[src/rtl/alu_seq.sv]
// Sequential ALU: one operation per Start/Done handshake, registered result and C/Z/N/V flags.
// Latency: single-cycle ops and zero-length shifts give Done one cycle after Start; MUL takes W+1, SHL/SHR by n take n+1.
// Backpressure: Start is ignored while Busy is high; a Start in the Done cycle is accepted.
module alu_seq #(
    parameter int WIDTH_DATA_LENGTH   = 8,
    parameter int WIDTH_ALUSEL_LENGTH = 4
) (
    input  logic                           Clk,
    input  logic                           Rst,
    input  logic                           Start,
    input  logic [WIDTH_DATA_LENGTH-1:0]   DataA,
    input  logic [WIDTH_DATA_LENGTH-1:0]   DataB,
    input  logic [WIDTH_ALUSEL_LENGTH-1:0] ALUSel,
    input  logic                           WriteCZ,
    output logic                           Busy,
    output logic                           Done,
    output logic [WIDTH_DATA_LENGTH-1:0]   DataOut,
    output logic                           CF,
    output logic                           ZF,
    output logic                           NF,
    output logic                           VF
);
    localparam int W  = WIDTH_DATA_LENGTH;
    localparam int SW = $clog2(W);
    localparam int CW = $clog2(W) + 1;

    localparam logic [WIDTH_ALUSEL_LENGTH-1:0] OP_MUL = 4'b1100;
    localparam logic [WIDTH_ALUSEL_LENGTH-1:0] OP_SHL = 4'b1101;
    localparam logic [WIDTH_ALUSEL_LENGTH-1:0] OP_SHR = 4'b1110;

    typedef enum logic {IDLE, RUN} state_t;

    state_t                         state, state_nxt;
    logic [WIDTH_ALUSEL_LENGTH-1:0] op_q;
    logic                           wcz_q;
    logic [W-1:0]                   a_q;
    logic [2*W-1:0]                 p, p_nxt;    // MUL: {partial high, multiplier}; shifts: low half is the operand
    logic [CW-1:0]                  cnt;
    logic [W:0]                     mul_sum;
    logic                           step_cf;
    logic [W-1:0]                   it_res;
    logic                           it_cf;

    logic [W:0]                     ext_a, ext_b, wide;
    logic [W-1:0]                   sc_res;
    logic                           sc_cf, sc_vf;

    logic [SW-1:0]                  amt;
    logic                           is_shift, accept, iter_req;

    assign amt      = DataB[SW-1:0];
    assign is_shift = (ALUSel == OP_SHL) || (ALUSel == OP_SHR);
    assign accept   = Start && (state == IDLE);
    assign iter_req = accept && ((ALUSel == OP_MUL) || (is_shift && (amt != '0)));

    // State register.
    always_ff @(posedge Clk) begin
        if (Rst) state <= IDLE;
        else     state <= state_nxt;
    end

    // Next-state and Busy: leave RUN on the edge that completes the last step.
    always_comb begin
        state_nxt = state;
        Busy      = 1'b0;
        case (state)
            IDLE: if (iter_req) state_nxt = RUN;
            RUN: begin
                Busy = 1'b1;
                if (cnt == CW'(1)) state_nxt = IDLE;
            end
            default: state_nxt = IDLE;
        endcase
    end

    // Single-cycle result straight from the live inputs; arithmetic in W+1 bits, carry/borrow at bit W.
    always_comb begin
        ext_a  = {1'b0, DataA};
        ext_b  = {1'b0, DataB};
        wide   = '0;
        sc_res = '0;
        sc_cf  = 1'b0;
        sc_vf  = 1'b0;
        case (ALUSel)
            4'b0000: sc_res = DataA;
            4'b0001: sc_res = DataB;
            4'b0010: begin wide = ext_a + (W+1)'(1); sc_res = wide[W-1:0]; sc_cf = wide[W]; end
            4'b0011: begin wide = ext_b + (W+1)'(1); sc_res = wide[W-1:0]; sc_cf = wide[W]; end
            4'b0100, 4'b1010: begin
                wide   = ext_a + ext_b + ((ALUSel == 4'b1010) ? {{W{1'b0}}, CF} : '0);
                sc_res = wide[W-1:0];
                sc_cf  = wide[W];
                sc_vf  = (DataA[W-1] == DataB[W-1]) && (wide[W-1] != DataA[W-1]);
            end
            4'b0101, 4'b1011: begin
                wide   = ext_a - ext_b - ((ALUSel == 4'b1011) ? {{W{1'b0}}, CF} : '0);
                sc_res = wide[W-1:0];
                sc_cf  = wide[W];
                sc_vf  = (DataA[W-1] != DataB[W-1]) && (wide[W-1] != DataA[W-1]);
            end
            4'b0110: sc_res = DataA & DataB;
            4'b0111: sc_res = DataA | DataB;
            4'b1000: sc_res = DataA >> 1;
            4'b1001: begin sc_res = DataA << 1; sc_cf = DataA[W-1]; end
            4'b1101, 4'b1110: sc_res = DataA;   // only reached with a zero shift amount
            default: ;                          // reserved: zero result, no carry/overflow
        endcase
    end

    // One iterative step; the final step's outcome is written directly into DataOut.
    always_comb begin
        p_nxt   = p;
        step_cf = 1'b0;
        mul_sum = '0;
        case (op_q)
            OP_MUL: begin
                mul_sum = {1'b0, p[2*W-1:W]} + (p[0] ? {1'b0, a_q} : '0);
                p_nxt   = {mul_sum, p[W-1:1]};
            end
            OP_SHL: begin p_nxt[W-1:0] = {p[W-2:0], 1'b0}; step_cf = p[W-1]; end
            OP_SHR: begin p_nxt[W-1:0] = {1'b0, p[W-1:1]}; step_cf = p[0];   end
            default: ;
        endcase
        it_res = p_nxt[W-1:0];
        it_cf  = (op_q == OP_MUL) ? |p_nxt[2*W-1:W] : step_cf;
    end

    // Operand capture, iteration, and result/flag registers.
    always_ff @(posedge Clk) begin
        if (Rst) begin
            op_q    <= '0;
            wcz_q   <= 1'b0;
            a_q     <= '0;
            p       <= '0;
            cnt     <= '0;
            Done    <= 1'b0;
            DataOut <= '0;
            CF      <= 1'b0;
            ZF      <= 1'b0;
            NF      <= 1'b0;
            VF      <= 1'b0;
        end else begin
            Done <= 1'b0;
            if (accept) begin
                op_q  <= ALUSel;
                wcz_q <= WriteCZ;
                a_q   <= DataA;
                if (iter_req) begin
                    p   <= (ALUSel == OP_MUL) ? {{W{1'b0}}, DataB} : {{W{1'b0}}, DataA};
                    cnt <= (ALUSel == OP_MUL) ? CW'(W) : {1'b0, amt};
                end else begin
                    DataOut <= sc_res;
                    Done    <= 1'b1;
                    if (WriteCZ) begin
                        CF <= sc_cf;
                        ZF <= (sc_res == '0);
                        NF <= sc_res[W-1];
                        VF <= sc_vf;
                    end
                end
            end else if (state == RUN) begin
                p   <= p_nxt;
                cnt <= cnt - CW'(1);
                if (cnt == CW'(1)) begin
                    DataOut <= it_res;
                    Done    <= 1'b1;
                    if (wcz_q) begin
                        CF <= it_cf;
                        ZF <= (it_res == '0);
                        NF <= it_res[W-1];
                        VF <= 1'b0;
                    end
                end
            end
        end
    end
endmodule
[config.mk]
export PLATFORM = asap7
export DESIGN_NAME = alu_seq
export DESIGN_NICKNAME = d
export VERILOG_FILES = /design/src/rtl/alu_seq.sv
export SDC_FILE = /design/constraint.sdc
export NUM_CORES = 1
export LEC_CHECK = 0
export BUFFER_PORTS_ARGS = -buffer_cell BUFx4_ASAP7_75t_R
export CAP_MARGIN = 10
export CORE_ASPECT_RATIO = 1.75
export CORE_UTILIZATION = 50
export CORNER = WC
export DETAILED_ROUTE_END_ITERATION = 12
export PLACE_DENSITY = 0.71
export SLEW_MARGIN = 20
export SYNTH_ARGS = -nofsm -noshare
export SYNTH_HDL_FRONTEND = slang
export SYNTH_SLANG_ARGS = --single-unit
export TNS_END_PERCENT = 50
[constraint.sdc]
# times in ps, capacitances in fF
create_clock -name Clk -period 1515 [get_ports Clk]
set_input_delay 303 -clock Clk [delete_from_list [all_inputs] [get_ports Clk]]
set_output_delay 303 -clock Clk [all_outputs]
set_load 10 [all_outputs]
[asap7_excerpts/config.mk]
# Excerpt of asap7/config.mk
# A value set with ?= is a default, which the design's own settings replace.
export DONT_USE_CELLS          = *x1p*_ASAP7* *xp*_ASAP7*
export DONT_USE_CELLS          += SDF* ICG*
export PLACE_DENSITY ?= 0.60
export MIN_ROUTING_LAYER       ?= M2
export MIN_CLK_ROUTING_LAYER   ?= M4
export MAX_ROUTING_LAYER       ?= M7
[asap7_excerpts/tech.lef]
# Excerpt of asap7/lef/asap7_tech_1x_201209.lef
LAYER M2
  TYPE ROUTING ;
  DIRECTION HORIZONTAL ;
  WIDTH 0.018 ;
  PITCH 0.045 0.036 ;
END M2
LAYER M3
  TYPE ROUTING ;
  DIRECTION VERTICAL ;
  PITCH 0.036 ;
  WIDTH 0.018 ;
END M3
LAYER M4
  TYPE ROUTING ;
  DIRECTION HORIZONTAL ;
  PITCH 0.048 ;
  WIDTH 0.024 ;
END M4
LAYER M5
  TYPE ROUTING ;
  DIRECTION VERTICAL ;
  PITCH 0.048 ;
  WIDTH 0.024 ;
END M5
LAYER M6
  TYPE ROUTING ;
  DIRECTION HORIZONTAL ;
  PITCH 0.064 ;
  WIDTH 0.032 ;
END M6
LAYER M7
  TYPE ROUTING ;
  DIRECTION VERTICAL ;
  PITCH 0.064 ;
  WIDTH 0.032 ;
  TYPE ROUTING ;
  DIRECTION VERTICAL ;
END M7
# Excerpt of asap7/lef/asap7sc7p5t_28_R_1x_220121a.lef
SITE asap7sc7p5t
  CLASS CORE ;
  SIZE 0.054 BY 0.270 ;
END asap7sc7p5t
[asap7_excerpts/setRC.tcl]
# Excerpt of asap7/setRC.tcl
# kohm/um and fF/um, for estimates until the routed wires are extracted.
set_layer_rc -layer M2 -resistance 4.62311E-02 -capacitance 1.84542E-01
set_layer_rc -layer M3 -resistance 3.63251E-02 -capacitance 1.53955E-01
set_layer_rc -layer M4 -resistance 2.03083E-02 -capacitance 1.89434E-01
set_layer_rc -layer M5 -resistance 1.93005E-02 -capacitance 1.71593E-01
set_layer_rc -layer M6 -resistance 1.18619E-02 -capacitance 1.76146E-01
set_layer_rc -layer M7 -resistance 1.25311E-02 -capacitance 1.47030E-01
set_wire_rc -signal -resistance 3.23151E-02 -capacitance 1.73323E-01
set_wire_rc -clock -resistance 5.13971E-02 -capacitance 1.44549E-01
[asap7_excerpts/cells.lib]
/* Parts of the Liberty data used for synthesis and timing (excerpt, values as in the source).
   Cells: for some kinds of gate, the type with the most total area after synthesis of the first
   run. It also covers part of the worst setup path after synthesis of the first run. Delay tables
   are given for some arcs of that path, cut to the rows and columns near its slews and loads. Of an
   arc's conditions, only those that set its delay on the path are kept. The other tables are
   samples, cut to their first index points. Units and nominal conditions, the same in each file,
   are given once. Everything else is left out. */
/* asap7/lib/NLDM/asap7sc7p5t_INVBUF_RVT_SS_nldm_220122.lib.gz */
library (asap7sc7p5t_INVBUF_RVT_SS_nldm_211120) {
  delay_model : table_lookup;
  capacitive_load_unit (1,ff);
  leakage_power_unit : "1pW";
  time_unit : "1ps";
  voltage_unit : "1V";
  input_threshold_pct_fall : 50;
  input_threshold_pct_rise : 50;
  nom_temperature : 100;
  nom_voltage : 0.63;
  output_threshold_pct_fall : 50;
  output_threshold_pct_rise : 50;
  slew_lower_threshold_pct_fall : 10;
  slew_lower_threshold_pct_rise : 10;
  slew_upper_threshold_pct_fall : 90;
  slew_upper_threshold_pct_rise : 90;
  operating_conditions (PVT_0P63V_100C) {
    process : 1;
    temperature : 100;
    voltage : 0.63;
  }
  lu_table_template (delay_template_7x7_x1) {
    variable_1 : input_net_transition;
    variable_2 : total_output_net_capacitance;
  }
  cell (BUFx12f_ASAP7_75t_R) {
    area : 0.26244;
    pin (Y) {
      direction : output;
      function : "A";
      max_capacitance : 368.64;
      timing () {
        related_pin : "A";
        timing_sense : positive_unate;
        timing_type : combinational;
        cell_rise (delay_template_7x7_x1) {
          index_1 ("5, 10, 20, 40");
          index_2 ("5.76, 11.52, 23.04");
          values ( \
            "20.9181, 24.8557, 31.7963", \
            "22.8209, 26.7596, 33.6961", \
            "26.4584, 30.3715, 37.3318", \
            "32.95, 36.8993, 43.8158" \
          );
        }
      }
    }
    pin (A) {
      direction : input;
      capacitance : 2.17579;
      rise_capacitance : 2.17579;
      fall_capacitance : 2.17482;
    }
  }
  cell (INVx1_ASAP7_75t_R) {
    area : 0.04374;
    pin (Y) {
      direction : output;
      function : "!A";
      max_capacitance : 46.08;
      timing () {
        related_pin : "A";
        timing_sense : negative_unate;
        timing_type : combinational;
        cell_rise (delay_template_7x7_x1) {
          index_1 ("40, 80");
          index_2 ("0.72, 1.44");
          values ( \
            "20.1677, 26.8262", \
            "26.7299, 36.0015" \
          );
        }
      }
    }
    pin (A) {
      direction : input;
      capacitance : 0.578766;
      rise_capacitance : 0.578766;
      fall_capacitance : 0.578112;
    }
  }
}
/* asap7/lib/NLDM/asap7sc7p5t_OA_RVT_SS_nldm_211120.lib.gz */
library (asap7sc7p5t_OA_RVT_SS_nldm_211120) {
  lu_table_template (delay_template_7x7_x1) {
    variable_1 : input_net_transition;
    variable_2 : total_output_net_capacitance;
  }
  cell (OA211x2_ASAP7_75t_R) {
    area : 0.11664;
    leakage_power () {
      value : 2244.72;
    }
    pin (Y) {
      direction : output;
      function : "(A1 * B * C) + (A2 * B * C)";
      max_capacitance : 92.16;
    }
    pin (A1) {
      direction : input;
      capacitance : 0.452518;
      rise_capacitance : 0.450054;
      fall_capacitance : 0.452518;
    }
    pin (A2) {
      direction : input;
      capacitance : 0.481403;
      rise_capacitance : 0.481403;
      fall_capacitance : 0.480953;
    }
    pin (B) {
      direction : input;
      capacitance : 0.364942;
      rise_capacitance : 0.364942;
      fall_capacitance : 0.359935;
    }
    pin (C) {
      direction : input;
      capacitance : 0.375156;
      rise_capacitance : 0.375156;
      fall_capacitance : 0.368269;
    }
  }
  cell (OA21x2_ASAP7_75t_R) {
    area : 0.10206;
    pin (Y) {
      direction : output;
      function : "(A1 * B) + (A2 * B)";
      max_capacitance : 92.16;
      timing () {
        related_pin : "B";
        timing_sense : positive_unate;
        timing_type : combinational;
        when : "(A1 * !A2)";
        cell_rise (delay_template_7x7_x1) {
          index_1 ("20, 40");
          index_2 ("1.44, 2.88");
          values ( \
            "35.238, 41.0318", \
            "40.1875, 45.9779" \
          );
        }
      }
    }
    pin (A1) {
      direction : input;
      capacitance : 0.513005;
      rise_capacitance : 0.508331;
      fall_capacitance : 0.513005;
    }
    pin (A2) {
      direction : input;
      capacitance : 0.542924;
      rise_capacitance : 0.542924;
      fall_capacitance : 0.542145;
    }
    pin (B) {
      direction : input;
      capacitance : 0.531608;
      rise_capacitance : 0.531608;
      fall_capacitance : 0.525547;
    }
  }
}
/* asap7/lib/NLDM/asap7sc7p5t_SEQ_RVT_SS_nldm_220123.lib */
library (asap7sc7p5t_SEQ_RVT_SS_nldm_220123) {
  power_lut_template (passive_power_template_7x1) {
    variable_1 : input_transition_time;
  }
  cell (DFFHQNx1_ASAP7_75t_R) {
    area : 0.2916;
    leakage_power () {
      value : 3148.24;
    }
    pin (QN) {
      direction : output;
      function : "IQN";
      max_capacitance : 46.08;
    }
    pin (CLK) {
      direction : input;
      capacitance : 0.446638;
      rise_capacitance : 0.446567;
      fall_capacitance : 0.446638;
      internal_power () {
        when : "(!D * !QN)";
        fall_power (passive_power_template_7x1) {
          index_1 ("5, 10");
          values ( \
            "0.451302, 0.449199" \
          );
        }
      }
    }
    pin (D) {
      direction : input;
      capacitance : 0.524726;
      rise_capacitance : 0.524726;
      fall_capacitance : 0.518657;
    }
    ff (IQN,IQNN) {
      clocked_on : "CLK";
      next_state : "!D";
    }
  }
}
/* asap7/lib/NLDM/asap7sc7p5t_SIMPLE_RVT_SS_nldm_211120.lib.gz */
library (asap7sc7p5t_SIMPLE_RVT_SS_nldm_211120) {
  lu_table_template (delay_template_7x7_x1) {
    variable_1 : input_net_transition;
    variable_2 : total_output_net_capacitance;
  }
  cell (AND3x1_ASAP7_75t_R) {
    area : 0.08748;
    pin (Y) {
      direction : output;
      function : "(A * B * C)";
      max_capacitance : 46.08;
      timing () {
        related_pin : "B";
        timing_sense : positive_unate;
        timing_type : combinational;
        cell_rise (delay_template_7x7_x1) {
          index_1 ("40, 80, 160");
          index_2 ("0.72, 1.44, 2.88");
          values ( \
            "42.0792, 47.922, 58.1606", \
            "49.7232, 55.8127, 66.2877", \
            "61.1258, 67.4347, 78.0918" \
          );
        }
      }
    }
    pin (A) {
      direction : input;
      capacitance : 0.548668;
      rise_capacitance : 0.547046;
      fall_capacitance : 0.548668;
    }
    pin (B) {
      direction : input;
      capacitance : 0.511133;
      rise_capacitance : 0.511133;
      fall_capacitance : 0.501984;
    }
    pin (C) {
      direction : input;
      capacitance : 0.510343;
      rise_capacitance : 0.510343;
      fall_capacitance : 0.499426;
    }
  }
  cell (FAx1_ASAP7_75t_R) {
    area : 0.20412;
    pin (CON) {
      direction : output;
      function : "(!A * !B) + (!A * !CI) + (!B * !CI)";
      max_capacitance : 46.08;
      timing () {
        related_pin : "CI";
        timing_sense : negative_unate;
        timing_type : combinational;
        when : "(A * !B)";
        cell_fall (delay_template_7x7_x1) {
          index_1 ("10, 20, 40");
          index_2 ("1.44, 2.88, 5.76");
          values ( \
            "28.1491, 41.0496, 66.4891", \
            "31.3667, 44.2687, 69.6948", \
            "38.2585, 50.8605, 76.6521" \
          );
        }
      }
    }
    pin (SN) {
      direction : output;
      function : "(A * B * !CI) + (A * !B * CI) + (!A * B * CI) + (!A * !B * !CI)";
      max_capacitance : 46.08;
    }
    pin (A) {
      direction : input;
      capacitance : 1.68142;
      rise_capacitance : 1.68142;
      fall_capacitance : 1.67812;
    }
    pin (B) {
      direction : input;
      capacitance : 1.83977;
      rise_capacitance : 1.83875;
      fall_capacitance : 1.83977;
    }
    pin (CI) {
      direction : input;
      capacitance : 1.3961;
      rise_capacitance : 1.3915;
      fall_capacitance : 1.3961;
    }
  }
  cell (NAND2x1_ASAP7_75t_R) {
    area : 0.08748;
    pin (Y) {
      direction : output;
      function : "(!A) + (!B)";
      max_capacitance : 46.08;
      timing () {
        related_pin : "B";
        timing_sense : negative_unate;
        timing_type : combinational;
        cell_rise (delay_template_7x7_x1) {
          index_1 ("20, 40");
          index_2 ("0.72, 1.44");
          values ( \
            "17.548, 22.3197", \
            "23.1055, 29.3877" \
          );
        }
      }
    }
    pin (A) {
      direction : input;
      capacitance : 0.924899;
      rise_capacitance : 0.924899;
      fall_capacitance : 0.89242;
    }
    pin (B) {
      direction : input;
      capacitance : 0.924444;
      rise_capacitance : 0.924352;
      fall_capacitance : 0.924444;
    }
  }
  cell (XNOR2x2_ASAP7_75t_R) {
    area : 0.16038;
    leakage_power () {
      value : 3279.96;
    }
    pin (Y) {
      direction : output;
      function : "(A * B) + (!A * !B)";
      max_capacitance : 92.16;
    }
    pin (A) {
      direction : input;
      capacitance : 0.902191;
      rise_capacitance : 0.901377;
      fall_capacitance : 0.902191;
    }
    pin (B) {
      direction : input;
      capacitance : 0.858791;
      rise_capacitance : 0.858791;
      fall_capacitance : 0.773648;
    }
  }
}
Yosys cells after proc, flatten, opt, wreduce, memory -nomap -nowiden
Cells that the tools add are included.
{ "op_classes": {"n_mux": 54, "add_sub_neg": 8, "div": 0, "shifts": 0, "reduce_logical": 21, "n_eq_ne": 25, "n_lt_le_gt_ge": 0, "mul": 0, "bitwise_logic": 3} }
{ "ops": {"columns": ["operator", "count"], "rows": [
  ["$pmux 8 s10", 1],
  ["$mux 8", 7],
  ["$mux 16", 3],
  ["$eq 4x4->1 const B", 10],
  ["$mux 1", 34],
  ["$pmux 8 s3", 1],
  ["$add 8x1->9 const B", 2],
  ["$add 8x8->9", 2],
  ["$eq 4x3->1 const B", 4],
  ["$logic_not 8->1", 2],
  ["$mux 4", 4],
  ["$add 9x1->9", 1],
  ["$sub 8x8->9", 1],
  ["$sub 9x1->9", 1],
  ["$and 8x8->8", 1],
  ["$eq 4x1->1 const B", 2],
  ["$eq 4x2->1 const B", 2],
  ["$or 8x8->8", 1],
  ["$reduce_or 8->1", 1],
  ["$pmux 1 s2", 3],
  ["$reduce_bool 2->1", 3],
  ["$logic_and 1x1->1", 5],
  ["$pmux 1 s5", 1],
  ["$reduce_and 5->1", 1],
  ["13 further kinds", 18]
]} }
{ "word_totals": {"output_inout_bits": 14, "wordCells": 123, "mem_bits_ro": 0, "in_bits": 24, "memories": 0, "latch_bits": 0, "regBits": 47, "ram_bits": 0} }

Depth between registers and ports, before layout
Gate-level depths: netlist of the first run.
{ "logic_depth": {"word_depth": 9, "mapped_depth": 17, "ltp_nobuf": 15} }

Worst setup path before layout of the first run
No wires, ideal clock.
{ "synth_timing": {"path_kind": "in2reg", "from": "in ALUSel[3]", "to": "reg ZF", "path_stages": 17, "setup_slack_ps": 563.3, "n_path_buf": 3, "required_time_ps": 1488.2, "t_arrival_ps": 924.9, "setup_time_ps": 26.8, "path_cell_list": "BUFx12f -> BUFx12f -> AND5x1 -> FAx1 -> MAJx2 -> NAND2x1 -> OA21x2 -> FAx1 -> INVx1 -> MAJx2 -> MAJx2 -> XNOR2x2 -> AO221x1 -> AOI221x1 -> AND3x1 -> OA211x2 -> BUFx6f"} }
{ "synth_via": {"elab_chain_cells": 8, "word_cells_on_any_way": 33, "classes_between": "2 x add/sub; 15 x eq/ne; 6 x mux; 10 x reduce/logical"} }
{ "synth_rtl": {"columns": ["element", "line", "text"], "rows": [
  ["start, declared", "13", "input logic [WIDTH_ALUSEL_LENGTH-1:0] ALUSel,"],
  ["$eq 4x4->1", null, null],
  ["$mux 1, on equally long branches", "90, 96", null],
  ["$add 9x1->9 or $sub 9x1->9 (tied branches)", "90, 96", null],
  ["$pmux 8 s10", "84", "case (ALUSel)"],
  ["$logic_not 8->1", "156", "ZF <= (sc_res == '0);"],
  ["$mux 1", "154", "if (WriteCZ) begin"],
  ["$mux 1", "148", "if (iter_req) begin"],
  ["$mux 1", "144", "if (accept) begin"],
  ["end signal, assigned", "156", null],
  ["end signal, assigned", "169", "ZF <= (it_res == '0);"],
  ["end, declared", "19", "output logic ZF,"]
]} }
Parallel ways exist; a longest one is shown, timed or not. The select of a mux whose other input is x is not followed.
A chain may end at the register's enable or synchronous reset.

Worst setup path after layout of the first run
{ "layout_timing": {"from": "in ALUSel[0]", "to": "reg ZF"} }
The elaborated chain is that of the path after synthesis.

Use of the excerpt's cells after synthesis of the first run
{ "synth_cells_by_type": {"columns": ["lib_cell", "count", "total_area_um2"], "rows": [
  ["DFFHQNx1", 47, 13.705],
  ["XNOR2x2", 27, 4.330],
  ["OA211x2", 35, 4.082],
  ["NAND2x1", 43, 3.762],
  ["OA21x2", 24, 2.449],
  ["INVx1", 51, 2.231],
  ["AND3x1", 23, 2.012],
  ["FAx1", 8, 1.633],
  ["BUFx12f", 3, 0.787],
  ["types not in the excerpt (46)", 363, 39.439],
  ["total", 624, 74.431]
]} }

Worst setup path after synthesis of the first run, arc by arc
No wires, ideal clock.
{ "synth_path_start": {"path_kind": "in2reg", "input_arrival_ps": 303.0} }
{ "synth_path_arcs": {"columns": ["lib_cell", "arc", "edges", "input_transition_ps", "fanout", "output_load_fF", "arc_delay_ps", "out_arrival_ps"], "rows": [
  ["BUFx12f", "A->Y", "rise->rise", 0.0, 10, 9.54, 21.6, 324.6],
  ["BUFx12f", "A->Y", "rise->rise", 18.6, 10, 4.95, 25.4, 350.0],
  ["AND5x1", "D->Y", "rise->rise", 13.1, 1, 1.39, 64.2, 414.2],
  ["FAx1", "CI->CON", "rise->fall", 36.6, 2, 2.28, 44.5, 458.7],
  ["MAJx2", "C->Y", "fall->fall", 61.9, 2, 1.71, 56.8, 515.4],
  ["NAND2x1", "B->Y", "fall->rise", 20.7, 1, 0.53, 16.5, 531.9],
  ["OA21x2", "B->Y", "rise->rise", 23.0, 1, 1.39, 35.8, 567.7],
  ["FAx1", "CI->CON", "rise->fall", 19.9, 2, 1.48, 31.7, 599.4],
  ["INVx1", "A->Y", "fall->rise", 46.9, 1, 0.88, 22.9, 622.3],
  ["MAJx2", "C->Y", "rise->rise", 26.8, 1, 0.88, 36.9, 659.2],
  ["MAJx2", "C->Y", "rise->rise", 16.0, 1, 0.86, 33.9, 693.1],
  ["XNOR2x2", "B->Y", "rise->fall", 16.3, 1, 0.40, 50.8, 743.9],
  ["AO221x1", "A2->Y", "fall->fall", 13.8, 1, 0.81, 47.5, 791.3],
  ["AOI221x1", "C->Y", "fall->rise", 20.6, 2, 1.40, 29.2, 820.6],
  ["AND3x1", "B->Y", "rise->rise", 48.4, 1, 0.48, 41.7, 862.3],
  ["OA211x2", "A2->Y", "rise->rise", 17.7, 1, 1.12, 39.4, 901.7],
  ["BUFx6f", "A->Y", "rise->rise", 20.3, 1, 0.52, 23.1, 924.9]
]} }
{ "synth_path_end": {"t_arrival_ps": 924.9, "required_time_ps": 1488.2, "setup_slack_ps": 563.3} }

==> results of run 1 <==
## flip-flops by register name (all words and copies together) (netlist names)
name / flops
CF: 1
state: 1
NF: 1
Done: 1
cnt: 4
a_q: 8
p: 16
op_q: 4
wcz_q: 1
VF: 1
DataOut: 8
ZF: 1
## report_power, final
part           switching [mW]  leakage, nW  internal [mW]
sequential            0.00186          127         0.0315
combinational          0.0201          730         0.0165
clock                 0.00911         14.4        0.00784
## kinds of logic (layout without fill, tap and decap cells)
kind of cell / Yosys count / in the layout / share of synthesized area
AO/OA/AOI/OAI: 190 / 190 / 0.311
XOR/XNOR: 33 / 33 / 0.0713
adder cells (fa/ha/maj): 21 / 21 / 0.0449
buffers and inverters: 129 / 106 / 0.129
flip-flops: 47 / 47 / 0.184
AND/OR/NAND/NOR: 204 / 204 / 0.260
## worst min path at each step
stage,cells after the start,endpoint,start,slack [ps]
2_1_floorplan,1,DataOut[0],DataOut[0],82
3_3_place_gp,1,DataOut[0],DataOut[0],88
3_5_place_dp,1,DataOut[0],DataOut[0],87
4_1_cts,1,DataOut[0],DataOut[0],88
5_1_grt,1,DataOut[0],DataOut[0],92
6_report,1,DataOut[0],DataOut[0],88
## layout by cell type (no fill, tap or decap), types with 4 or more instances in the layout
cell type   n
AOI21x1    16
OA211x2    35
NOR2x1     25
AO22x1      6
OR4x2       6
XOR2x2      5
AOI22x1     6
AND2x2     32
AOI221x1    5
AO21x1     41
FAx1        8
AND4x1     15
OA222x2     6
AO32x1     10
OA21x2     24
AOI211x1   10
BUFx2       4
OR4x1       7
AND5x1      4
MAJx2      13
OAI21x1    11
AND3x1     23
AO221x1    12
OR2x2      13
INVx1      51
INVx2       5
OR3x1      22
NAND2x1    43
AND4x2      4
XNOR2x2    27
BUFx4      42
DFFHQNx1   47
## per-layer routing
metal | GRT usage | share of wire | vias up
M1 | - | - | 2155
M2 | 0.195 | 0.29 | 3132
M3 | 0.267 | 0.59 | 340
M4 | 0.0150 | 0.073 | 62
M5 | 0.0407 | 0.046 | 0
M6 | 0 | 0 | 0
M7 | 0 | 0 | -
## synthesized netlist by cell type, types with 7 or more instances
cell type	instances
INVx1	51
OR4x1	7
AO221x1	12
DFFHQNx1	47
OR3x1	22
MAJx2	13
NAND2x1	43
XNOR2x2	27
FAx1	8
OA21x2	24
BUFx6f	10
AND3x1	23
OAI21x1	11
BUFx2	49
AOI21x1	16
OR2x2	13
NOR2x1	25
AND2x2	32
AO21x1	41
OA211x2	35
AND4x1	15
AO32x1	10
AOI211x1	10
## per-stage QoR
step / setup WS, ps / power, mW
final: 586 / 0.0878
after global routing: 562 / 0.0903
after CTS: 593 / 0.0878
after detailed placement: 499 / 0.0717
after global placement: 505 / 0.0715
after floorplan: 563 / 0.0683
## final cells by class
cell class	instances	area, µm²	area share
flip-flops and latches	47	13.7	0.180
well taps	118	3.44	0.0453
multi-input cells	448	51.1	0.673
clock buffers	8	0.860	0.0113
inverters	59	2.90	0.0382
repair buffers	39	3.92	0.0516
==> impl_summary.md, run 1 <==
Clock network
The number of setup buffers added after CTS is 0. The number of buffers created by CTS is 5. The CTS tree is done. The quantity of gates resized following cts is 0. The H-tree was split into 2 levels. Counting every sink on the clock net gives 47. The latest clock arrival within the worst-skew pair is roughly 85 ps. The number of buffers between clock root and the deepest sink is 2.

The clock-pin slew of the registers on the worst-case setup and hold paths is about 38 ps. The clock root buffer is BUFx4. The count of hold-fix buffers inserted at cts is 0.

Synth
The number of different library cells in the post-synthesis netlist is 55. The cell taking the most area after synthesis is DFFHQNx1. Synthesis handed over a netlist of 624 instances. Each instance of the synthesized netlist takes up on average approximately 0.12 µm².

Of the synthesized area, sequential elements account for 0.184. For this run, the number of Yosys warnings is 1. The share of flip-flops with an asynchronous set or reset after synthesis is 0.

The fraction of synthesized cell area taken by the top area cell type is 0.184. When the netlist entered floorplanning its net count stood at between 600 and 700. The cell area after technology mapping is between 70 and 80 µm². For this run, the leading register cell type out of synthesis is DFFHQNx1.

By area the synthesized netlist is led by DFFHQNx1 18%, XNOR2x2 5.8%, OA211x2 5.5%, NAND2x1 5.1%, AO21x1 4.8%. In this run, synthesis produced a sequential element count of 47.

Timing
The count of pins over their slew limit was 0. The number of setup violations in the final report is 0. Clock skew on the completed layout was measured at 4.78 ps. For the final routed database, the setup TNS stands at 0 ps. The final critical delay including setup and external delays is between 900 and 1000 ps. Hold timing on the final database bottoms out at a slack of about 88 ps.

The max-slew headroom at the worst pin is 0.403. At the pin with the least slew margin, the transition time is between 150 and 200 ps. The number of hold-slack violations in the final timing report came to 0.

The portion of the clock cycle consumed by the worst path in the final layout is 0.613. The maximum achievable frequency is roughly 1100 MHz. Setup repair after global routing left no endpoint under its margin.

Critical path
On the critical path the largest part of the delay comes from adder cells. The critical path ends at ZF. Walking the worst path, the cells encountered are BUFx4, INVx2, AND5x1, FAx1, MAJx2, NAND2x1, OA21x2, FAx1, INVx1, MAJx2, MAJx2, XNOR2x2, AO221x1, AOI221x1, AND3x1, OA211x2. The combined buffer and inverter count along the critical path is 3. The data arrival time of the critical path is about 990 ps. The reg-to-reg setup timing slack is roughly 600 ps. In this design, the stage delay of the slowest critical-path cell is ~72 ps. The worst reg2reg path depth is 14. The largest driver fanout on the critical path is 23.

The required time reported for the critical path endpoint is about 1600 ps. The type of the setup path with the least slack is input port to flop. The worst register-to-register path ends at CF.

The critical path runs through a total of 16 cells. The type of origin of the critical path is an input port. The critical path starts at ALUSel[0]. By instance count, the cell type seen most on the critical path is MAJx2. The critical register-to-register path startpoint is p[0]. The type of element capturing the critical path is a flop. The largest individual stage delay along the critical path comes from the cell AND5x1.

Die
For this configuration, the core starts out at a cell density of 0.509. The count of boundary I/O pins is 38. In this run the horizontal extent of the chip is approximately 11 µm. The die covers around 200 µm².

The total area inside the core boundary comes to roughly 150 µm². Row generation in the floorplan step produced slightly below 60 rows. Measured along the y axis, the die boundary spans 18.1 µm.

Power
For this design the ratio of total power to cell area is between 1000 and 1500 nW/µm². The standby leakage power is between 800 and 900 nW. VDD sags by at most roughly 0.42 mV.

Placement
Summed over all nets, the half-perimeter wirelength after detailed placement is roughly 1.4 mm. The post-place instance area is 75.1 µm². The final weighted congestion in routability-driven placement is between 0.6 and 0.7. The number of port buffers is 37. The total placed cells including tap cells is a little over 700.

Global route
The largest net degree at the start of global routing is 28. The global-route wire length before repair is approximately 2.8 mm. Across every metal layer, demand over resource in global routing totals 0.109. The number of global-route vias before repair is between 5000 and 6000. The total overflow reported by the global router is 0.

Cells and area
The net count of the finished layout is 632. The final cell area excluding filler cells is around 76 µm². The number of cells in the finished layout apart from fillers is ~700. Once layout is complete, the utilization of the core stands at 0.519. The diode insertion count for antenna repair is 0. The number of fill cells in the layout is 807. The layout overhead on the synthesized area is 2.06%.

The share of final-layout standard cells stronger than drive strength 1 is 0.389.

Route
The M4 wire length is approximately 130 µm. The routed design has approximately 1.8 mm of wire. For this block, wires on M2 add up to between 500 and 600 µm.

The final antenna-violating net count is 0. The number of DRC violations after detailed-routing iteration 0 is about 120. The remaining design rule violation count is 0. Wire segments on M3 add up to roughly 1.1 mm in the final route. The average via count per standard cell is just under 8. For this run, the detailed router's first-pass iteration total came to 4.

The routed layout has between 5000 and 6000 vias. After detailed routing, the average wire length per cell comes to around 2.5 µm.

Job
The max-cap check violation count is 0.

Run status
The run finished with clean final reports.

Hold path
The worst hold path belongs to the class flop to flop.
(Power assumes the default switching activity.)
==> inputs of run 2 (changes only) <==
--- a/config.mk
+++ b/config.mk
@@ -11,7 +11,7 @@
 export CORE_UTILIZATION = 50
 export CORNER = WC
 export DETAILED_ROUTE_END_ITERATION = 12
-export PLACE_DENSITY = 0.71
+export PLACE_DENSITY = 0.73
 export SLEW_MARGIN = 20
 export SYNTH_ARGS = -nofsm -noshare
 export SYNTH_HDL_FRONTEND = slang
==> constraint.sdc (replaced) <==
# times in ps, capacitances in fF
create_clock -name Clk -period 833 [get_ports Clk]
set_input_delay 166.6 -clock Clk [delete_from_list [all_inputs] [get_ports Clk]]
set_output_delay 166.6 -clock Clk [all_outputs]
set_load 10 [all_outputs]
==> run 2 against run 1 <==
Effect of this change: core utilization grew 1.3 points; register-to-register slack lost 580 ps; flip-flop and latch count is the same; clock power grew 140%; via count grew 2.0%; first-iteration DRC count grew 88%; die area is the same; count of clock-buffer cells in the layout is the same; critical endpoint is now CF; largest cell class unchanged.
==> impl_summary.md, run 2 (synthesis results as in run 1) <==
Route
The number of DRC violations after detailed-routing iteration 0 was 228 (+88%). The count of TritonRoute iterations in the first routing pass was 4 (unchanged). The M4 wire length was 133 µm (+1.5%). The via count came to 5800 (+2.0%). The routed wire length is 1.84 mm (+2.5%). The final antenna-violating net count is 0 (unchanged). The routed length on M3 is 1.11 mm (+4.4%). The detail-routed net length per standard cell is 2.49 µm (-0.41%). The average via count per standard cell is 7.84 (-0.94%). The remaining design rule violation count is 0 (unchanged).

The routed length on M2 is 514 µm (-1.5%).

Timing
The max-slew headroom at the worst pin is 0.369 (-0.0343). The post-route worst setup slack came to 23.1 ps (-563 ps). The worst hold margin was 92.3 ps (+4.37 ps).

The count of pins over their slew limit is 0 (unchanged). The transition time of the tightest slew-check pin is 202 ps (+11.0 ps). The number of hold-slack violations in the final timing report is 0 (unchanged). The number of setup violations in the final report was 0 (unchanged). The portion of the clock cycle consumed by the worst path in the final layout is 0.972. The setup skew after layout is 5.10 ps (+0.319 ps).

Derived from the worst setup path, the maximum achievable clock frequency is 1230 MHz. The final critical delay including setup and external delays is 810 ps.

Critical path
The critical register-to-register path startpoint is p[0]. The combined buffer and inverter count along the critical path was 1 (-2). In this run the worst setup path begins at p[0]. The type of origin of the critical path is a flop. The data arrival time of the critical path is 897 ps (-97 ps). The reg-to-reg setup timing slack is 23 ps (-577 ps). The worst reg2reg path depth is 14 (unchanged).

The critical path's largest stage delay came to 98 ps (+26 ps). The worst setup path is captured at a flop. The largest driver fanout on the critical path is 4 (-83%). The kind of cell adding the most delay to the critical path is simple AND/OR/NAND/NOR gates. The critical path's slowest cell is DFFHQNx1. The endpoint identified for the worst register-to-register timing path is CF. The critical path goes through OR3x1, FAx1, INVx1, AO21x1, AO221x1, AND2x4, MAJx2, MAJx2, FAx1, OR5x1, OR4x1, AOI211x1, AOI211x1, OA21x2. The required time reported for the critical path endpoint came to 920 ps (-660 ps). The type of the setup path with the least slack is flop to flop.

Clock network
The number of buffers created by CTS is 5 (unchanged). The latest clock arrival within the worst-skew pair came to 85 ps (about the same). The number of clock sinks seen by CTS came to 47 (unchanged). The number of buffers between clock root and the deepest sink is 2 (unchanged).

The number of H-tree levels is 2 (unchanged). The CTS tree is done. The clock-pin slew of the registers on the worst-case setup and hold paths is 40 ps (about the same).

The clock root buffer is BUFx4. The count of hold-fix buffers inserted at cts was 0 (unchanged).

Cells and area
The layout net count is 653 (+3.3%). The final cell area excluding filler cells came to 77.9 µm² (+2.6%). The library cell used most frequently in the layout, excluding fill and tap cells, is INVx1. In the layout the commonest cells are 51 x INVx1, 47 x DFFHQNx1, 43 x NAND2x1, 42 x BUFx4, 41 x AO21x1. The number of fill cells in the layout was 824 (+2.1%).

p holds more flip-flops than any other register. The diode insertion count for antenna repair is 0 (unchanged). The share of final-layout standard cells stronger than drive strength 1 is 0.410 (+0.0206).

The flip-flop count of the largest register, all copies and words added was 16 (unchanged). The layout overhead on the synthesized area is 4.68%. The largest registers in the layout are p x16, DataOut x8, a_q x8.

Die
The placeable core region is 146 µm² (unchanged). The floorplan row count is 59 (unchanged). The vertical die dimension is 18.1 µm (unchanged).

The x dimension of the die was 11.2 µm (unchanged). The die outline area is 204 µm² (unchanged). The count of boundary I/O pins is 38 (unchanged). The initial standard-cell utilization of the core is 0.509 (unchanged).

Power
The standby leakage power came to 910 nW (+4.4%). The worst vdd rail ir drop is 0.744 mV (+76%). The power per cell area is 2180 nW/µm² (+89%).

The sum of internal, switching and leakage power was 170 µW (+93%).

Hold path
The startpoint of the most critical hold path is DataOut[0]. The number of stages on the worst hold path is 1 (unchanged). The worst hold path belongs to the class flop to flop.

For hold timing, the worst endpoint is DataOut[0].

Global route
The global-route layer with the greatest usage is M3. The number of global-route vias before repair is 5613 (+4.6%). The largest net degree at the start of global routing is 32 (+14%). The M2 capacity usage during global routing is 0.191 (-0.00382). The global routing M3 resource utilization was 0.279 (+0.0127). The global-route track usage on M4 came to 0.0132 (-0.00181). The global-route usage over all layers is 0.111 (+0.00218).

The total overflow reported by the global router is 0 (unchanged). The global-route wire length before repair came to 2.84 mm (+2.5%).

Placement
The worst slack after detailed placement came to 12.7 ps (-486 ps). The HPWL reported at the end of detailed placement is 1.48 mm (+5.3%). The post-place instance area is 76.4 µm² (+1.7%). The number of port buffers was 37 (unchanged). The final weighted congestion in routability-driven placement was 0.581 (-3.5%).

Job
The max-cap check violation count is 0 (unchanged).

Run status
The flow ran to the end, and the final reports show no timing, DRC or antenna violations.
==> run 2: through the flow <==
stage	cells	TNS (ps)	utilization
floorplan	624	0	-
detailed placement	729	0	0.523
CTS	737	0	0.531
finish	740	0	0.533
global route	740	-3.57	0.533
global placement	729	0	0.523
==> run 2: layout make-up <==
| cell class | count | area (µm²) | share of cell area |
|---|---|---|---|
| inverters | 59 | 2.90 | 0.0372 |
| clock buffers | 8 | 1.22 | 0.0157 |
| multi-input cells | 448 | 51.2 | 0.657 |
| well taps | 118 | 3.44 | 0.0442 |
| flip-flops and latches | 47 | 13.7 | 0.176 |
| repair buffers | 60 | 5.45 | 0.0700 |
==> run 2: report_power, final <==
part / switching [mW] / total (mW) / internal, mW
Clock: 0.0172 / 0.0400 / 0.0227
Combinational: 0.0377 / 0.0693 / 0.0309
Sequential: 0.00308 / 0.0605 / 0.0573
==> run 2: routing by layer <==
layer  vias up  share of wire
M4          63          0.072
M3         357           0.60
M6           0              0
M2        3182           0.28
M7           -              0
M5           0          0.047
M1        2198              -
==> run 2: timing repair <==
action	4_1_cts	5_1_grt
endpoints found under the setup margin	0	1
setup buffers	0	3
resized for setup	0	1
==> run 2: worst max path at each step <==
stage,slack [ps],endpoint,cells after the start
after global routing,-4,CF,14
after floorplan,5,CF,15
after global placement,22,ZF,16
after detailed placement,13,ZF,16
final,23,CF,14
after CTS,27,CF,14
==> inputs of run 3 (changes only) <==
--- a/config.mk
+++ b/config.mk
@@ -11,7 +11,7 @@
 export CORE_UTILIZATION = 50
 export CORNER = WC
 export DETAILED_ROUTE_END_ITERATION = 12
-export PLACE_DENSITY = 0.73
+export PLACE_DENSITY = 0.71
 export SLEW_MARGIN = 20
 export SYNTH_ARGS = -nofsm -noshare
 export SYNTH_HDL_FRONTEND = slang
==> constraint.sdc (replaced) <==
# times in ps, capacitances in fF
create_clock -name Clk -period 980 [get_ports Clk]
set_input_delay 196 -clock Clk [delete_from_list [all_inputs] [get_ports Clk]]
set_output_delay 196 -clock Clk [all_outputs]
set_load 10 [all_outputs]
==> run 3 against run 2 <==
Effect of this change: die area is the same; clock power down 43%; sequential power fell by 15%; core utilization decreased by 1.3 points.
==> impl_summary.md, run 3 (synthesis results as in run 1) <==
Run status
The flow ran to the end, and the final reports show no timing, DRC or antenna violations.

Clock network
The clock-pin slew of the registers on the worst-case setup and hold paths is 37 ps (-3 ps). The number of clock sinks seen by CTS came to 47 (unchanged). The quantity of gates resized following cts is 0 (unchanged). The clock root buffer is BUFx4. The CTS tree is done.

The number of buffers between clock root and the deepest sink was 2 (unchanged). The latest clock arrival within the worst-skew pair came to 85 ps (about the same). The number of setup buffers added after CTS was 0 (unchanged).

The number of buffers created by CTS is 5 (unchanged). The count of hold-fix buffers inserted at cts is 0 (unchanged). The number of H-tree levels is 2 (unchanged).

Critical path
The type of the setup path with the least slack is flop to flop. The critical path's largest stage delay is 102 ps (+4 ps). The largest driver fanout on the critical path is 4 (unchanged). The slowest stage of the critical path belongs to the cell DFFHQNx1. The combined buffer and inverter count along the critical path is 1 (unchanged).

STA classifies the critical path startpoint as a flop. The data arrival time of the critical path came to 933 ps (+36 ps). The kind of cell adding the most delay to the critical path is simple AND/OR/NAND/NOR gates. Traced cell by cell, the critical path runs through OR3x1, FAx1, INVx1, AO21x1, AO221x1, AND2x2, MAJx2, MAJx2, FAx1, OR5x1, OR4x1, AOI211x1, AOI211x1, OA21x2. The required time reported for the critical path endpoint is 1065 ps (+145 ps). The type of element capturing the critical path is a flop.

Placement
The HPWL reported at the end of detailed placement is 1.40 mm (-5.2%). The number of port buffers was 37 (unchanged). The post-place instance area is 75.3 µm² (-1.4%).

The final weighted congestion in routability-driven placement is 0.611 (+5.1%). The total placed cells including tap cells is 714 (-2.1%). The worst slack after detailed placement is 69.8 ps (+57.1 ps).

Die
The initial standard-cell utilization of the core is 0.509 (unchanged). The die outline area was 204 µm² (unchanged). The vertical die dimension is 18.1 µm (unchanged).

The count of boundary I/O pins came to 38 (unchanged). The placeable core region was 146 µm² (unchanged). The floorplan row count is 59 (unchanged). The x dimension of the die is 11.2 µm (unchanged).

Route
The final antenna-violating net count was 0 (unchanged). The count of TritonRoute iterations in the first routing pass is 4 (unchanged). The via count is 5848 (+0.83%). The number of DRC violations after detailed-routing iteration 0 is 121 (-47%). The remaining design rule violation count is 0 (unchanged). The detail-routed net length per standard cell was 2.49 µm (about the same). The average via count per standard cell is 8.11 (+3.5%). The routed wire length was 1.80 mm (-2.6%).

Cells and area
The sequential cell area is 13.7 µm² (unchanged). The share of final-layout standard cells stronger than drive strength 1 came to 0.391 (-0.0186). The diode insertion count for antenna repair is 0 (unchanged). The number of fill cells in the layout is 807 (-2.1%). The layout net count is 635 (-2.8%). The final cell area excluding filler cells is 76.0 µm² (-2.5%).

The area used by multi-input combinational logic is 51.1 µm² (-0.11%). In the final layout, the registers with the most flip-flops are p x16, DataOut x8, a_q x8. The register with the most flip-flops is p. In the layout the commonest cells are 51 x INVx1, 47 x DFFHQNx1, 43 x NAND2x1, 42 x BUFx4, 41 x AO21x1.

Leaving out fill and tap cells, the most frequent cell in the layout is INVx1. The flip-flop count of the largest register, all copies and words added is 16 (unchanged). The area growth from synthesis to layout is 2.10%. The number of cells in the finished layout apart from fillers is 721 (-2.6%).

Power
The internal power contribution is 82.7 µW (-25%). The worst vdd rail ir drop is 0.641 mV (-14%). The sum of internal, switching and leakage power is 132 µW (-22%). The standby leakage power is 871 nW (-4.3%).

The fraction of power consumed by combinational cells is 0.439 (+0.031). The part of the power in registers is 0.389 (+0.033). The clock network fraction of design power was 0.172 (-0.064). The power per cell area is 1740 nW/µm² (-20%).

The switching power summed over all nets is 48.5 µW (-16%). The fraction of power spent switching nets is 0.367 (+0.0255).

Timing
The number of setup violations in the final report came to 0 (unchanged). The portion of the clock cycle consumed by the worst path in the final layout came to 0.866 (-0.107). The post-route worst setup slack is 132 ps (+109 ps). The setup skew after layout is 6.32 ps (+1.21 ps).

The maximum achievable frequency is 1180 MHz (-4.5%). Setup repair after global routing left no endpoint under its margin. The aggregate negative setup slack was 0 ps (unchanged).

The max-slew headroom at the worst pin is 0.404 (+0.0353). The count of pins over their slew limit came to 0 (unchanged). The final critical delay including setup and external delays came to 848 ps (+38.3 ps). The transition time of the tightest slew-check pin is 191 ps (-11.3 ps). The number of hold-slack violations in the final timing report is 0 (unchanged).

Hold path
The min-delay analysis places its worst path in the category flop to flop.

Global route
The global-route usage over all layers came to 0.107 (-0.00391). The total overflow reported by the global router came to 0 (unchanged). The global-route wire length before repair came to 2.73 mm (-3.8%). The number of global-route vias before repair is 5325 (-5.1%).

The largest net degree at the start of global routing was 36 (+13%).

Job
The max-cap check violation count is 0 (unchanged).
-- run 3: per-layer routing --
| metal | GRT usage | routed length, µm |
|---|---|---|
| M7 | 0 | 0 |
| M6 | 0 | 0 |
| M5 | 0.0411 | 99 |
| M4 | 0.0118 | 148 |
| M3 | 0.268 | 1050 |
| M2 | 0.187 | 497 |
-- run 3: final timing paths --
check | end | from | slack, ps | cells after the start
setup / recovery | CF | p[8] | 132 | 14
hold / removal | DataOut[0] | DataOut[0] | 89 | 1
setup reg to reg | CF | p[8] | 132 | 14
hold reg to reg | DataOut[0] | DataOut[0] | 89 | 1
-- run 3: power by group through the flow --
| stage | clock [mW] | combinational, mW | sequential (mW) |
|---|---|---|---|
| detailed placement | 0 | 0.0575 | 0.0532 |
| global route | 0.0239 | 0.0599 | 0.0516 |
| finish | 0.0227 | 0.0580 | 0.0514 |
| global placement | 0 | 0.0572 | 0.0531 |
| CTS | 0.0228 | 0.0576 | 0.0514 |
| floorplan | 0 | 0.0523 | 0.0527 |
-- run 3: metrics by stage --
stage	utilization	hold WS, ps
2_1_floorplan	-	82.4
3_3_place_gp	0.515	88.4
3_5_place_dp	0.515	88.5
4_1_cts	0.520	89.3
5_1_grt	0.520	91.5
6_report	0.520	89.2
-- run 3: cell type report --
cell class,count,share of cell area
well taps,118,0.0453
inverters,59,0.0382
clock buffers,6,0.00767
clock inverters,1,0.000959
multi-input cells,448,0.673
flip-flops and latches,47,0.180
repair buffers,42,0.0547
-- run 3: worst register-to-register path: stages, from the launching register on --
cell,delay (ps)
DFFHQNx1,102
OR3x1,66
FAx1,58
INVx1,44
AO21x1,39
AO221x1,58
AND2x2,46
MAJx2,47
MAJx2,45
FAx1,96
OR5x1,79
OR4x1,63
AOI211x1,28
AOI211x1,37
OA21x2,43
